File: src/rtl/sonar_pkg.sv
// Shared types and result-word packing for the sonar capture block.
// Optional build macro SONAR_SEQ_TAG_EN adds a 7-bit ping sequence tag to each word.
package sonar_pkg;

   typedef enum logic [2:0] {
      S_IDLE,
      S_TRIG,
      S_WAIT_RISE,
      S_MEASURE,
      S_WRITE,
      S_HOLDOFF
   } state_t;

   localparam int TIMEOUT_BIT = 31;
   localparam int SEQ_MSB     = 30;
   localparam int SEQ_LSB     = 24;

`ifdef SONAR_SEQ_TAG_EN
   // Tagged format: width shrinks to 24 bits and saturates.
   function automatic logic [31:0] pack_result(input logic tout, input logic [30:0] width,
                                               input logic [6:0] seq);
      logic [31:0] w;
      w                  = '0;
      w[TIMEOUT_BIT]     = tout;
      w[SEQ_MSB:SEQ_LSB] = seq;
      w[SEQ_LSB-1:0]     = (|width[30:24]) ? '1 : width[23:0];
      return w;
   endfunction
`else
   function automatic logic [31:0] pack_result(input logic tout, input logic [30:0] width);
      logic [31:0] w;
      w                  = '0;
      w[TIMEOUT_BIT]     = tout;
      w[TIMEOUT_BIT-1:0] = width;
      return w;
   endfunction
`endif

endpackage

File: src/rtl/sonar_sync.sv
// Two-flop synchronizer for the asynchronous echo pin, with rise/fall detect
// on the synchronized value.
module sonar_sync (
   input  logic clk,
   input  logic reset,
   input  logic echo_i,
   output logic rise_o,
   output logic fall_o
);

   logic meta_q, sync_q, prev_q;

   always_ff @(posedge clk or posedge reset) begin
      if (reset) begin
         meta_q <= 1'b0;
         sync_q <= 1'b0;
         prev_q <= 1'b0;
      end else begin
         meta_q <= echo_i;
         sync_q <= meta_q;
         prev_q <= sync_q;
      end
   end

   assign rise_o = sync_q & ~prev_q;
   assign fall_o = ~sync_q & prev_q;

endmodule

File: src/rtl/sonar_capture.sv
// Ultrasonic ranging front end: triggers the sensor, times the echo and writes one
// result word per ping into a circular RAM buffer. Build macro: SONAR_SEQ_TAG_EN.
module sonar_capture
   import sonar_pkg::*;
#(
   parameter int                     DATA_WIDTH     = 32,
   parameter int                     ADDRESS_WIDTH  = 12,
   parameter logic [ADDRESS_WIDTH-1:0] BASE_ADDR    = 12'hF00,
   parameter int                     BUF_DEPTH      = 64,
   parameter int                     TRIG_CYCLES    = 1000,
   parameter int                     TIMEOUT_CYCLES = 3_000_000,
   parameter int                     PERIOD_CYCLES  = 6_000_000
) (
   input  logic                          clk,
   input  logic                          reset,
   input  logic                          enable,
   input  logic                          echo,
   output logic                          trig,
   output logic                          wEn1,
   output logic [ADDRESS_WIDTH-1:0]      addr1,
   output logic [DATA_WIDTH-1:0]         dataIn1,
   output logic [$clog2(BUF_DEPTH)-1:0]  wr_ptr,
   output logic                          sample_valid,
   output logic                          busy
);

   localparam int PW = $clog2(BUF_DEPTH);

   state_t                   state_q, state_d;
   logic [31:0]              cnt_q, cnt_d, per_q, per_d;
   logic [30:0]              width_q, width_d;
   logic                     tout_q, tout_d;
   logic [PW-1:0]            wr_ptr_q;
   logic                     trig_q, trig_d, wen_q, wen_d, busy_q, busy_d;
   logic [ADDRESS_WIDTH-1:0] addr_q, addr_d;
   logic [DATA_WIDTH-1:0]    data_q, data_d;
   logic                     rise, fall;

   sonar_sync u_sync (
      .clk   (clk),
      .reset (reset),
      .echo_i(echo),
      .rise_o(rise),
      .fall_o(fall)
   );

   always_ff @(posedge clk or posedge reset) begin
      if (reset) begin
         state_q <= S_IDLE;
         cnt_q   <= '0;
         per_q   <= '0;
         width_q <= '0;
         tout_q  <= 1'b0;
      end else begin
         state_q <= state_d;
         cnt_q   <= cnt_d;
         per_q   <= per_d;
         width_q <= width_d;
         tout_q  <= tout_d;
      end
   end

   // per_q counts from TRIG entry for the whole ping; cnt_q times TRIG and WAIT_RISE.
   always_comb begin
      state_d = state_q;
      cnt_d   = cnt_q + 32'd1;
      per_d   = per_q + 32'd1;
      width_d = width_q;
      tout_d  = tout_q;
      case (state_q)
         S_IDLE: begin
            cnt_d = '0;
            per_d = '0;
            if (enable) state_d = S_TRIG;
         end
         S_TRIG: begin
            if (cnt_q == 32'(TRIG_CYCLES - 1)) begin
               state_d = S_WAIT_RISE;
               cnt_d   = '0;
            end
         end
         S_WAIT_RISE: begin
            if (rise) begin
               state_d = S_MEASURE;
               width_d = 31'd1;
               tout_d  = 1'b0;
            end else if (cnt_q == 32'(TIMEOUT_CYCLES - 1)) begin
               state_d = S_WRITE;
               width_d = '0;
               tout_d  = 1'b1;
            end
         end
         S_MEASURE: begin
            if (fall) begin
               state_d = S_WRITE;
            end else if (width_q == 31'(TIMEOUT_CYCLES - 1)) begin
               state_d = S_WRITE;
               width_d = 31'(TIMEOUT_CYCLES);
               tout_d  = 1'b1;
            end else begin
               width_d = width_q + 31'd1;
            end
         end
         S_WRITE: state_d = S_HOLDOFF;
         S_HOLDOFF: begin
            if (per_q == 32'(PERIOD_CYCLES - 1)) begin
               state_d = enable ? S_TRIG : S_IDLE;
               per_d   = '0;
               cnt_d   = '0;
            end
         end
         default: state_d = S_IDLE;
      endcase
   end

`ifdef SONAR_SEQ_TAG_EN
   logic [6:0] seq_q;
   always_ff @(posedge clk or posedge reset) begin
      if (reset)                  seq_q <= '0;
      else if (state_q == S_WRITE) seq_q <= seq_q + 7'd1;
   end
`endif

   // Outputs are decoded from the next state so they are registered yet aligned with it.
   always_comb begin
      trig_d = (state_d == S_TRIG);
      wen_d  = (state_d == S_WRITE);
      busy_d = (state_d != S_IDLE);
      addr_d = addr_q;
      data_d = data_q;
      if (wen_d) begin
         addr_d = BASE_ADDR + ADDRESS_WIDTH'(wr_ptr_q);
`ifdef SONAR_SEQ_TAG_EN
         data_d = DATA_WIDTH'(pack_result(tout_d, width_d, seq_q));
`else
         data_d = DATA_WIDTH'(pack_result(tout_d, width_d));
`endif
      end
   end

   always_ff @(posedge clk or posedge reset) begin
      if (reset) begin
         trig_q   <= 1'b0;
         wen_q    <= 1'b0;
         busy_q   <= 1'b0;
         addr_q   <= BASE_ADDR;
         data_q   <= '0;
         wr_ptr_q <= '0;
      end else begin
         trig_q <= trig_d;
         wen_q  <= wen_d;
         busy_q <= busy_d;
         addr_q <= addr_d;
         data_q <= data_d;
         if (state_q == S_WRITE) wr_ptr_q <= wr_ptr_q + PW'(1);
      end
   end

   assign trig         = trig_q;
   assign wEn1         = wen_q;
   assign sample_valid = wen_q;
   assign busy         = busy_q;
   assign addr1        = addr_q;
   assign dataIn1      = data_q;
   assign wr_ptr       = wr_ptr_q;

endmodule

File: config.mk
export PLATFORM = ihp-sg13g2
export DESIGN_NAME = sonar_capture
export DESIGN_NICKNAME = d
export VERILOG_FILES = /design/src/rtl/sonar_pkg.sv /design/src/rtl/sonar_sync.sv /design/src/rtl/sonar_capture.sv
export SDC_FILE = /design/constraint.sdc
export NUM_CORES = 1
export LEC_CHECK = 0
export ABC_AREA = 1
export BUFFER_PORTS_ARGS = -buffer_cell sg13g2_buf_2
export CAP_MARGIN = 20
export CORE_UTILIZATION = 40
export DETAILED_ROUTE_END_ITERATION = 10
export GPL_ROUTABILITY_DRIVEN = 0
export RECOVER_POWER = 25
export SYNTH_ARGS = -nofsm -noshare
export SYNTH_HDL_FRONTEND = slang
export SYNTH_HIERARCHICAL = 1
export SYNTH_SLANG_ARGS = --single-unit
export TNS_END_PERCENT = 1
File: constraint.sdc
create_clock -name clk -period 4.04 [get_ports clk]
set_input_delay 0.202 -clock clk [delete_from_list [all_inputs] [get_ports clk]]
set_output_delay 0.202 -clock clk [all_outputs]
set_load 0.02 [all_outputs]
Word-level counts from Yosys, hierarchy flattened:

Index checks and enable logic that the tools add are counted.

* bits in latches: 0
* memories kept: 0
* ROM bits: 0
* bits in registers: 155
* logic and storage cells: 60
* bits in writable memories: 0
* bits of input ports: 4

* shift operators: 0
* reductions and logical operators: 2
* divide/modulo/power cells: 0
* $lt $le $gt $ge: 0
* eq/ne operators: 11
* bitwise logic cells: 4
* add/sub/neg operators: 5
* multiplexer cells: 24
* multipliers: 0

Operators by type and width (number)
* 31-bit two-way mux: 4
* 32-bit two-way mux: 3
* 32-bit one-hot mux with 3 select lines: 1
* 32-bit by 1-bit adder with 32-bit output, second input constant: 2
* 32-bit one-hot mux with 2 select lines: 1
* 31-bit one-hot mux with 2 select lines: 1
* 32-bit by 10-bit equality test with 1-bit output, second input constant: 1
* 32-bit by 22-bit equality test with 1-bit output, second input constant: 1
* 32-bit by 23-bit equality test with 1-bit output, second input constant: 1
* 31-bit by 1-bit adder with 31-bit output, second input constant: 1
* 31-bit by 22-bit equality test with 1-bit output, second input constant: 1
* 3-bit two-way mux: 7
* 3-bit one-hot mux with 6 select lines: 1
* 9-bit by 7-bit adder with 10-bit output, first input constant: 1
* 3-bit equality test, second input constant: 3
* 6-bit by 1-bit adder with 6-bit output, second input constant: 1
* 3-bit by 1-bit equality test with 1-bit output, second input constant: 2
* 3-bit by 2-bit equality test with 1-bit output, second input constant: 2
* 1-bit two-way mux: 5
* 3-bit logical NOT: 1
* 3-bit nonzero test: 1
* 1-bit AND: 2
* 1-bit inverter: 2
* 1-bit one-hot mux with 2 select lines: 1

Longest topological paths before layout:

Gate-level depths: netlist of run 1.

* depth in word-level cells: 5
* depth in mapped cells: 19

Hierarchy:

Netlist of run 1, hierarchy kept.

Modules (own cells, without submodules)
* sonar_capture: cells an instance 777, seq. area each 7152.4 um^2, times used 1, area an instance 12582.5 um^2
* sonar_sync: cells an instance 8, seq. area each 147.0 um^2, times used 1, area an instance 188.7 um^2

Worst setup path after synthesis of run 1:

Ideal clock, no wire load.

* path kind: register to register
* start: reg per_q[0]
* end: reg per_q[28]
* path slack: 2.233 ns
* cell stages (with the launch flop): 20
* library setup time: 0.121 ns
* arrival time: 1.686 ns
* period minus slack after synthesis: 1.807 ns
* path buffers: 0
* data required time: 3.919 ns
* path through: dfrbpq_1 > nand2_2 > nor2b_2 > nand2_2 > nor2b_2 > nand2_2 > nor2b_2 > nand2_2 > nor2b_2 > nand4_1 > nor2_2 > nand2_2 > nor2b_2 > nand3_1 > nor2b_1 > and2_1 > nand2_1 > inv_1 > nor2_1 > nor2_1

* longest elaborated chain between the ends: 3
* elaborated cells between the ends (all ways): 4
* classes of those cells: add/sub (1); eq/ne (1); mux (2)

Ends and longest elaborated chain
* from (decl): line sonar_capture.sv:30 `logic [31:0] cnt_q, cnt_d, per_q, per_d;`
* from (signal assigned): line sonar_capture.sv:57 `per_q <= per_d;`
* 32-bit by 1-bit adder with 32-bit output / 32-bit by 23-bit equality test with 1-bit output (equally long branches): line sonar_capture.sv:67, sonar_capture.sv:106
* 32-bit two-way mux: line sonar_capture.sv:106 `if (per_q == 32'(PERIOD_CYCLES - 1)) begin`
* 32-bit one-hot mux with 2 select lines (*): line sonar_capture.sv:70 `case (state_q)`
* net per_d[28]: line sonar_capture.sv:30

The timed path passes the listed nets; every way through them passes the cells marked *.
A chain may end at the register's enable or synchronous reset.

Worst setup path in the final report of run 1:

* start: reg width_q[2]
* end: reg data_q[1], in the netlist dataIn1[1]

* longest elaborated chain between the ends: 5
* elaborated cells between the ends (all ways): 8
* classes of those cells: eq/ne (2); mux (6)

Ends and longest elaborated chain
* from (decl): line sonar_capture.sv:31 `logic [30:0] width_q, width_d;`
* from (signal assigned): line sonar_capture.sv:58 `width_q <= width_d;`
* 31-bit by 22-bit equality test with 1-bit output (*): line sonar_capture.sv:96 `end else if (width_q == 31'(TIMEOUT_CYCLES - 1)) begin`
* 3-bit two-way mux: line sonar_capture.sv:96
* 3-bit two-way mux: line sonar_capture.sv:94 `if (fall) begin`
* 3-bit one-hot mux with 6 select lines: line sonar_capture.sv:70
* 3-bit equality test: line sonar_capture.sv:127 `wen_d = (state_d == S_WRITE);`
* to (signal assigned): line sonar_capture.sv:154 `data_q <= data_d;`
* to (decl): line sonar_capture.sv:36 `logic [DATA_WIDTH-1:0] data_q, data_d;`

Every way passes the cells marked *; elsewhere a longest branch is shown, timed or not.

==> flow_summary_export.csv, run 1 <==
group,metric,value,unit
run_status,status,"finished with violations",
run_status,violations,"max-fanout violations",
synthesis,synth_top_area_frac,0.5715,
worst_hold_path,min_path_cells,3,
job,maxCapViolations,0,
global_route,overflow,0,
layout,instances_no_fill,921,
timing,period_needed,2.297,ns
power_and_ir_drop,p_leak,1.080,uW
global_route,grt_pass1_wl,34590,um
setup_path,required,4.28,ns
synthesis,synth_compound_area_frac,0.05368,
floorplanning,coreArea,0.03096,mm2
drt,wl_per_cell,23.00,um
timing,fin_crit_sh,0.5685,
global_route,grt_usage,0.06355,
timing,worst_pin_slew,0.4060,ns
placement,io_buffers,51,
clock_tree,postCtsSetupRepairBufs,0,
power_and_ir_drop,peakVddDrop,6.640,mV
layout,layout.nets,916,
synthesis,synth_top_area_cell,"dfrbpq_1",
synthesis,syn_inst,785,
floorplanning,die_y,213.7,um
drt,antenna_left,0,
placement,place_ws,1.732,ns
synthesis,synth_area_leaders,"dfrbpq_1, nor2_1, nand2_1, mux2_1, nor3_1",
synthesis,synthXorXnorAreaFrac,0.006819,
global_route,grt_max_degree,17,
setup_path,arrival,2.54,ns
synthesis,synth-simple-area-share,0.2564,
drt,first_pass_iters,4,
clock_tree,tritoncts,"done",
drt,first_iter_violations,253,
setup_path,crit_type,"flop to flop",
clock_tree,htree_levels,5,
power_and_ir_drop,powerDensity,246.7,mW/mm2
setup_path,cp-end-kind,"flop",
synthesis,syn_area,0.01277,mm2
floorplanning,dieArea,0.04566,mm2
synthesis,avgSynthCellArea,16.27,um2
setup_path,cp_max_fo,8,
worst_hold_path,hp-class,"input pin to flop",
drt,route.vias.total,5490,
timing,max_freq,435.4,MHz
clock_tree,cts_resized,0,
floorplanning,io-pin-count,58,
synthesis,synth_comb_area_leader,"simple AND/OR/NAND/NOR gates",
layout,layout_commonest_cell,"dfrbpq_1",
clock_tree,cts_buffer_depth,3,
timing,drv_fanout,1,
floorplanning,dieWidth,213.7,um
layout,final_cell_mix,"dfrbpq_1, inv_1, nor2_1",
floorplanning,num_rows,46,
synthesis,ys_warn_count,4,
timing,rsz0062_at_grt,"no",
synthesis,synth_seq_area_share,0.5715,
global_route,antenna_found_initial,0,
clock_tree,cts_inserted_buffers,49,
clock_tree,clock-root-buffer,"buf_8",
timing,slew_headroom,0.8381,
layout,synthToLayoutAreaGrowth,17.29,%
clock_tree,clk_pin_slew,0.02,ns
synthesis,synth_cell_types,30,
placement,dp.cells,860,
setup_path,start_kind,"flop",
clock_tree,clkSinkCount,149,
timing,clock_skew,0.01390,ns
timing,setup_viol,0,
layout,nFillCells,1791,
drt,drc,0,
clock_tree,insertion_delay,0.37,ns
setup_path,r2r_cells,13,
timing,finalSetupTns,0,ns
layout,n_antenna_cell,0,
synthesis,synthFlopType,"dfrbpq_1",
synthesis,muxShareOfSynthArea,0.04972,
drt,wirelength,21180,um
timing,fin_ws,1.743,ns
timing,fin_hold_ws,0.09446,ns
global_route,grt_pass1_vias,5755,
synthesis,ys_ff_latch,149,
floorplanning,initial_core_util,0.4125,
timing,slew_violations,0,
placement,dp.final_hpwl,16270,um
layout,drive_gt1_frac,0.1260,
drt,vias_per_cell,5.961,
timing,final-hold-violation-count,0,
floorplanning,well_tap_count,0,
routing by layer:
layer   vias to the layer above   GRT usage  routed length (um)
Metal3                       86      0.1089                9842
Metal4                        0  0.00009692                 553
Metal2                     2446      0.1488               10790
Metal5                        -           0                   0
Metal1                     2958           -                   -
synth_stat cells (12+ instances only):
master	number
nor2_1	106
nand2_1	97
o21ai_1	36
nor2b_1	12
nor4_1	16
dfrbpq_1	149
nand3_1	31
nor3_1	70
nand4_1	15
buf_1	20
inv_1	113
a21oi_1	26
mux2_1	35
critical path, stage by stage, from the launching register on:
cell	delay (ns)
dfrbpq_1	0.20
nand2_1	0.06
inv_1	0.05
nand3_1	0.10
nor3_1	0.27
inv_1	0.09
nor3_1	0.10
nand2_1	0.10
a21o_1	0.14
nand2_1	0.16
buf_1	0.25
buf_1	0.25
buf_1	0.22
mux2_1	0.19
power breakdown:
group | internal (uW) | switching, uW
sequential | 1990 | 0.551
combinational | 5.06 | 23.7
clock | 1180 | 499
total | 3170 | 524
flip-flops by register name, summed over array words and instances (netlist names):
register and flops:
cnt_q 32, dataIn1 32, per_q 32, width_q 31, addr1 6, wr_ptr 6, state_q 3, busy 1
sample_valid 1, tout_q 1, trig 1, u_sync/meta_q 1, u_sync/prev_q 1, u_sync/sync_q 1
final timing paths:
path,startpoint,endpoint,slack [ns]
max,width_q[2],dataIn1[1],1.74
min reg2reg,u_sync/meta_q,u_sync/sync_q,0.19
min,enable,state_q[0],0.09
min in group asynchronous,reset,u_sync/meta_q,0.10
max reg2reg,width_q[2],dataIn1[1],1.74
max in group asynchronous,reset,dataIn1[13],2.92
logic make-up (layout without fill, tap and decap cells):
group                     after synthesis  after routing
xor gates and xnor gates                6              6
and+or+nand+nor                       385            385
buffers and inverters                 135            267
muxes                                  35             35
DFF                                   149            149
other                                   2              6
AOI/OAI and AO/OA                      73             73
stage by stage:
step | total power, uW | util | instance area (um2)
2_1_floorplan | 2032 | - | 12800
3_3_place_gp | 2031 | 0.4330 | 13410
3_5_place_dp | 2031 | 0.4330 | 13410
4_1_cts | 3721 | 0.4841 | 14990
5_1_grt | 3787 | 0.4838 | 14980
6_report | 3696 | 0.4838 | 14980
layout make-up:
class | count | area [um2] | share of cell area
tie | 6 | 43.55 | 0.002907
sequential | 149 | 7299 | 0.4873
clock buffer | 49 | 1504 | 0.1004
timing repair buffer | 92 | 760.2 | 0.05075
clock inverter | 11 | 59.88 | 0.003997
multi-input combinational | 499 | 4683 | 0.3126
inverter | 115 | 629.6 | 0.04203
timing repair:
item	in CTS	in global routing
setup endpoints to repair	0	0
endpoints found under the hold margin	1	0
hold buffers	1	0
Note: power is estimated with default switching activity, not from simulation.
==> inputs of run 2 (changes only) <==
clock period = 2.3 ns   (was 4.04 ns; I/O delays follow)
==> flow_summary_export.csv, run 2 (synthesis gave the netlist of run 1 again) <==
group,metric,value,unit
run_status,status,"finished with violations",
run_status,violations,"max-fanout violations",
layout,instances_no_fill,931,
drt,wirelength,21510,um
global_route,grt_pass1_wl,34860,um
clock_tree,clock-root-buffer,"buf_8",
timing,fin_hold_ws,0.02235,ns
timing,final-hold-violation-count,0,
job,maxCapViolations,0,
layout,drive_gt1_frac,0.1332,
timing,worst_pin_slew,0.2775,ns
clock_tree,clkSinkCount,149,
drt,wl_per_cell,23.10,um
placement,dp.final_hpwl,16300,um
clock_tree,clk_pin_slew,0.03,ns
drt,vias_per_cell,5.924,
floorplanning,initial_core_util,0.4125,
setup_path,critPathMaxStageDelay,0.22,ns
setup_path,r2r_start,"per_q[0]",
setup_path,crit_type,"flop to flop",
clock_tree,insertion_delay,0.37,ns
drt,first_iter_violations,261,
global_route,grt_max_degree,17,
setup_path,crit_chain,"nand2_2 -> nor2b_2 -> nand2_2 -> nor2b_2 -> nand2_2 -> nor2b_2 -> nand2_2 -> nor2b_2 -> nand4_1 -> nor2_2 -> nand2_2 -> nor2b_2 -> nand3_1 -> nor3_2 -> nand2_1 -> nor2b_1 -> nor2_1 -> nor2_1",
power_and_ir_drop,peakVddDrop,5.843,mV
floorplanning,io-pin-count,58,
drt,route.vias.total,5515,
floorplanning,coreArea,0.03096,mm2
clock_tree,tritoncts,"done",
timing,rsz0062_at_grt,"yes",
placement,io_buffers,51,
floorplanning,num_rows,46,
global_route,overflow,0,
global_route,grt_usage,0.06447,
global_route,grt_pass1_vias,5682,
drt,antenna_left,0,
drt,wl_metal4,523,um
drt,first_pass_iters,4,
floorplanning,dieArea,0.04566,mm2
setup_path,startpoint,"per_q[0]",
layout,n_antenna_cell,0,
power_and_ir_drop,p_leak,1.077,uW
timing,slew_violations,0,
drt,wl_metal3,9451,um
clock_tree,htree_levels,5,
floorplanning,well_tap_count,0,
timing,drv_fanout,1,
clock_tree,cts_buffer_depth,3,
setup_path,endpoint,"per_q[31]",
clock_tree,cts_inserted_buffers,49,
setup_path,critical-path-top-delay-family,"simple AND/OR/NAND/NOR gates",
setup_path,required,2.55,ns
layout,final_cell_mix,"dfrbpq_1, inv_1, nor2_1",
layout,synthToLayoutAreaGrowth,18.21,%
worst_hold_path,hp-class,"input pin to asynchronous set/reset pin",
floorplanning,dieWidth,213.7,um
setup_path,cp_max_fo,5,
layout,nFillCells,1787,
setup_path,crit_buf_inv,0,
power_and_ir_drop,powerDensity,431.1,mW/mm2
timing,period_needed,2.145,ns
drt,metal2Wirelength,11510,um
layout,layout.nets,926,
setup_path,r2r_cells,18,
setup_path,regToRegSetupSlack,0.15,ns
setup_path,arrival,2.39,ns
layout,final_area,0.01510,mm2
setup_path,start_kind,"flop",
setup_path,cp_num_cells,18,
timing,setup_viol,0,
timing,clock_skew,0.008070,ns
timing,fin_crit_sh,0.9327,
timing,slew_headroom,0.8893,
global_route,antenna_found_initial,0,
timing,max_freq,466.2,MHz
setup_path,crit_slowest_cell,"nor3_2",
floorplanning,die_y,213.7,um
placement,post_dp_cell_area,0.01349,mm2
setup_path,r2r-end,"per_q[31]",
setup_path,cp-end-kind,"flop",
layout,layout_commonest_cell,"dfrbpq_1",
placement,dp.cells,868,
drt,drc,0,
==> run 2: layer usage <==
metal	vias to the layer above	global-route usage	share of wire
Metal1	2963	-	-
Metal2	2447	0.1562	0.53
Metal3	102	0.1048	0.44
Metal4	3	0.002035	0.024
Metal5	-	0	0.0012
==> run 2: worst register-to-register path, stage by stage, from the launching register on <==
cell      delay, ns
dfrbpq_1       0.20
nand2_2        0.06
nor2b_2        0.08
nand2_2        0.06
nor2b_2        0.08
nand2_2        0.06
nor2b_2        0.10
nand2_2        0.07
nor2b_2        0.08
nand4_1        0.15
nor2_2         0.14
nand2_2        0.07
nor2b_2        0.10
nand3_1        0.21
nor3_2         0.22
nand2_1        0.12
nor2b_1        0.11
nor2_1         0.05
nor2_1         0.05
==> run 2: worst min-delay path by stage <==
stage	endpoint	cells past startpoint
2_1_floorplan	u_sync/meta_q	0
3_5_place_dp	u_sync/sync_q	0
5_1_grt	u_sync/sync_q	2
6_report	u_sync/sync_q	2
4_1_cts	u_sync/sync_q	2
3_3_place_gp	u_sync/sync_q	0
==> run 2: power breakdown <==
part / total (uW) / switching [uW] / internal (uW)
Sequential: 3490 / 1.04 / 3490
Clock: 2970 / 894 / 2070
Combinational: 51.4 / 41.6 / 9.78
Total: 6510 / 936 / 5570
==> run 2: layout make-up <==
cell class	count	area, um2	share of cell area
repair buffers	102	870.9	0.05769
inverters	115	629.6	0.04170
clock buffers	49	1504	0.09963
clock inverters	11	59.88	0.003966
tie cells	6	43.55	0.002884
flip-flops and latches	149	7299	0.4835
multi-input cells	499	4690	0.3107
==> run 2: through the flow <==
| stage | setup TNS (ns) | setup WS, ns | total power (uW) | util |
|---|---|---|---|---|
| after floorplan | 0 | 0.4935 | 3556 | - |
| after global placement | 0 | 0.2852 | 3568 | 0.4355 |
| after detailed placement | 0 | 0.1738 | 3568 | 0.4355 |
| after CTS | 0 | 0.1287 | 6538 | 0.4871 |
| after global routing | -0.07763 | -0.03973 | 6663 | 0.4876 |
| final | 0 | 0.1549 | 6509 | 0.4876 |
==> run 2: what timing repair did <==
item	CTS	global route
endpoints found under the setup margin	0	8
gates resized for setup	0	1
hold buffers	2	0
endpoints found under the hold margin	2	0
setup buffers	0	1
==> inputs of run 3 (changes only) <==
GPL_TIMING_DRIVEN = 0   (was not set)
==> flow_summary_export.csv, run 3 (synthesis gave the netlist of run 1 again) <==
group,metric,value,unit
run_status,status,"finished with violations",
run_status,violations,"max-fanout violations",
setup_path,r2r-end,"per_q[31]",
drt,wl_per_cell,23.92,um
layout,synthToLayoutAreaGrowth,18.40,%
clock_tree,clock-root-buffer,"buf_8",
clock_tree,insertion_delay,0.37,ns
setup_path,cp_num_cells,18,
floorplanning,dieArea,0.04566,mm2
drt,first_pass_iters,5,
clock_tree,clk_pin_slew,0.02,ns
placement,post_dp_cell_area,0.01353,mm2
drt,metal2Wirelength,11650,um
setup_path,critPathMaxStageDelay,0.22,ns
drt,wl_metal4,796,um
layout,nFillCells,1794,
drt,drc,0,
layout,n_antenna_cell,0,
timing,finalSetupTns,0,ns
clock_tree,htree_levels,5,
timing,max_freq,469.3,MHz
worst_hold_path,hp-class,"flop to flop",
setup_path,r2r_cells,18,
placement,io_buffers,51,
global_route,grt_usage,0.06729,
setup_path,crit_chain,"nand2_2 -> nor2b_2 -> nand2_2 -> nor2b_2 -> nand2_2 -> nor2b_2 -> nand2_2 -> nor2b_2 -> nand4_1 -> nor2_2 -> nand2_2 -> nor2b_2 -> nand3_1 -> nor3_2 -> nand2_1 -> nor2b_1 -> nor2_1 -> nor2_1",
floorplanning,num_rows,46,
floorplanning,well_tap_count,0,
drt,antenna_left,0,
setup_path,start_kind,"flop",
floorplanning,die_y,213.7,um
layout,final_cell_mix,"dfrbpq_1, inv_1, nor2_1",
timing,slew_headroom,0.8438,
placement,place_ws,-0.1897,ns
floorplanning,coreArea,0.03096,mm2
clock_tree,cts_inserted_buffers,49,
setup_path,crit_slowest_cell,"nor3_2",
power_and_ir_drop,powerDensity,431.2,mW/mm2
drt,vias_per_cell,6.053,
timing,slew_violations,0,
timing,final-hold-violation-count,0,
power_and_ir_drop,peakVddDrop,7.321,mV
global_route,grt_pass1_wl,36270,um
timing,fin_crit_sh,0.9264,
floorplanning,initial_core_util,0.4125,
layout,layout_commonest_cell,"dfrbpq_1",
global_route,antenna_found_initial,0,
setup_path,startpoint,"per_q[0]",
drt,wirelength,22480,um
setup_path,regToRegSetupSlack,0.17,ns
setup_path,cp_max_fo,5,
layout,layout.nets,935,
setup_path,crit_type,"flop to flop",
drt,first_iter_violations,250,
setup_path,required,2.54,ns
clock_tree,clkSinkCount,149,
floorplanning,dieWidth,213.7,um
timing,worst_pin_slew,0.3916,ns
setup_path,r2r_start,"per_q[0]",
clock_tree,tritoncts,"done",
setup_path,cp-end-kind,"flop",
drt,dr.max_layer_used,"Metal5",
timing,rsz0062_at_grt,"yes",
drt,wl_metal3,9992,um
global_route,grt_max_degree,17,
placement,dp.final_hpwl,16890,um
setup_path,arrival,2.37,ns
job,maxCapViolations,0,
worst_hold_path,min_path_cells,0,
timing,period_needed,2.131,ns
timing,drv_fanout,1,
worst_hold_path,hp-start,"u_sync/meta_q",
setup_path,critical-path-top-delay-family,"simple AND/OR/NAND/NOR gates",
global_route,grt_pass1_vias,5800,
clock_tree,cts_buffer_depth,3,
timing,clock_skew,0.003722,ns
global_route,overflow,0,
layout,final_area,0.01512,mm2
timing,fin_ws,0.1693,ns
setup_path,crit_buf_inv,0,
layout,drive_gt1_frac,0.09468,
drt,route.vias.total,5690,
floorplanning,io-pin-count,58,
power_and_ir_drop,p_leak,1.072,uW
setup_path,endpoint,"per_q[31]",
timing,setup_viol,0,
==> run 3: changes by cell type in the layout (fill, tap and decap cells not counted), moves of 2 or more <==
cell	before	now
inv_2	2	5
nor3_1	69	67
nor3_2	6	8
buf_1	47	98
inv_1	124	121
buf_4	3	1
buf_2	50	9
==> run 3: repair_timing <==
action                                  4_1_cts  5_1_grt
pin swaps                                     0        1
endpoints found under the setup margin       31       49
endpoints found under the hold margin         5        0
resized for setup                             3        8
hold buffers                                  3        0
setup buffers                                 0        1
==> run 3: power by group <==
group | internal [uW] | switching (uW)
sequential | 3490 | 1.01
clock | 2070 | 899
combinational | 12.6 | 45.2
total | 5570 | 945
==> run 3: how the worst min path moves through the flow <==
stage / to
2_1_floorplan: u_sync/meta_q
3_3_place_gp: u_sync/sync_q
3_5_place_dp: u_sync/sync_q
4_1_cts: u_sync/sync_q
5_1_grt: u_sync/meta_q
6_report: u_sync/sync_q
==> run 3: through the flow <==
| stage | util | total power [uW] | cells | hold slack, ns |
|---|---|---|---|---|
| 5_1_grt | 0.4883 | 6678 | 940 | 0.1864 |
| 3_3_place_gp | 0.4284 | 3573 | 840 | 0.1855 |
| 4_1_cts | 0.4892 | 6549 | 939 | 0.1905 |
| 6_report | 0.4883 | 6521 | 940 | 0.1936 |
| 3_5_place_dp | 0.4368 | 3573 | 876 | 0.1850 |
| 2_1_floorplan | - | 3556 | 789 | 0.1472 |
==> run 3: area by class of cell <==
type / count / area, um2 / area share
tie cells: 6 / 43.55 / 0.002880
flip-flops and latches: 149 / 7299 / 0.4827
inverters: 115 / 635.0 / 0.04200
plain buffers: 20 / 145.2 / 0.009599
repair buffers: 91 / 711.2 / 0.04704
clock inverters: 11 / 59.88 / 0.003960
multi-input cells: 499 / 4723 / 0.3123
clock buffers: 49 / 1504 / 0.09947
==> run 3: worst reg2reg max path, stage by stage, from the launching register on <==
cell and delay (ns):
dfrbpq_1 0.20, nand2_2 0.06, nor2b_2 0.08, nand2_2 0.07
nor2b_2 0.08, nand2_2 0.07, nor2b_2 0.10, nand2_2 0.08
nor2b_2 0.08, nand4_1 0.14, nor2_2 0.14, nand2_2 0.08
nor2b_2 0.10, nand3_1 0.20, nor3_2 0.22, nand2_1 0.11
nor2b_1 0.10, nor2_1 0.05, nor2_1 0.05
==> run 3: routing by layer <==
metal,global-route usage,vias up
Metal1,-,2984
Metal2,0.1627,2597
Metal3,0.1108,106
Metal4,0.0006784,3
Metal5,0,-
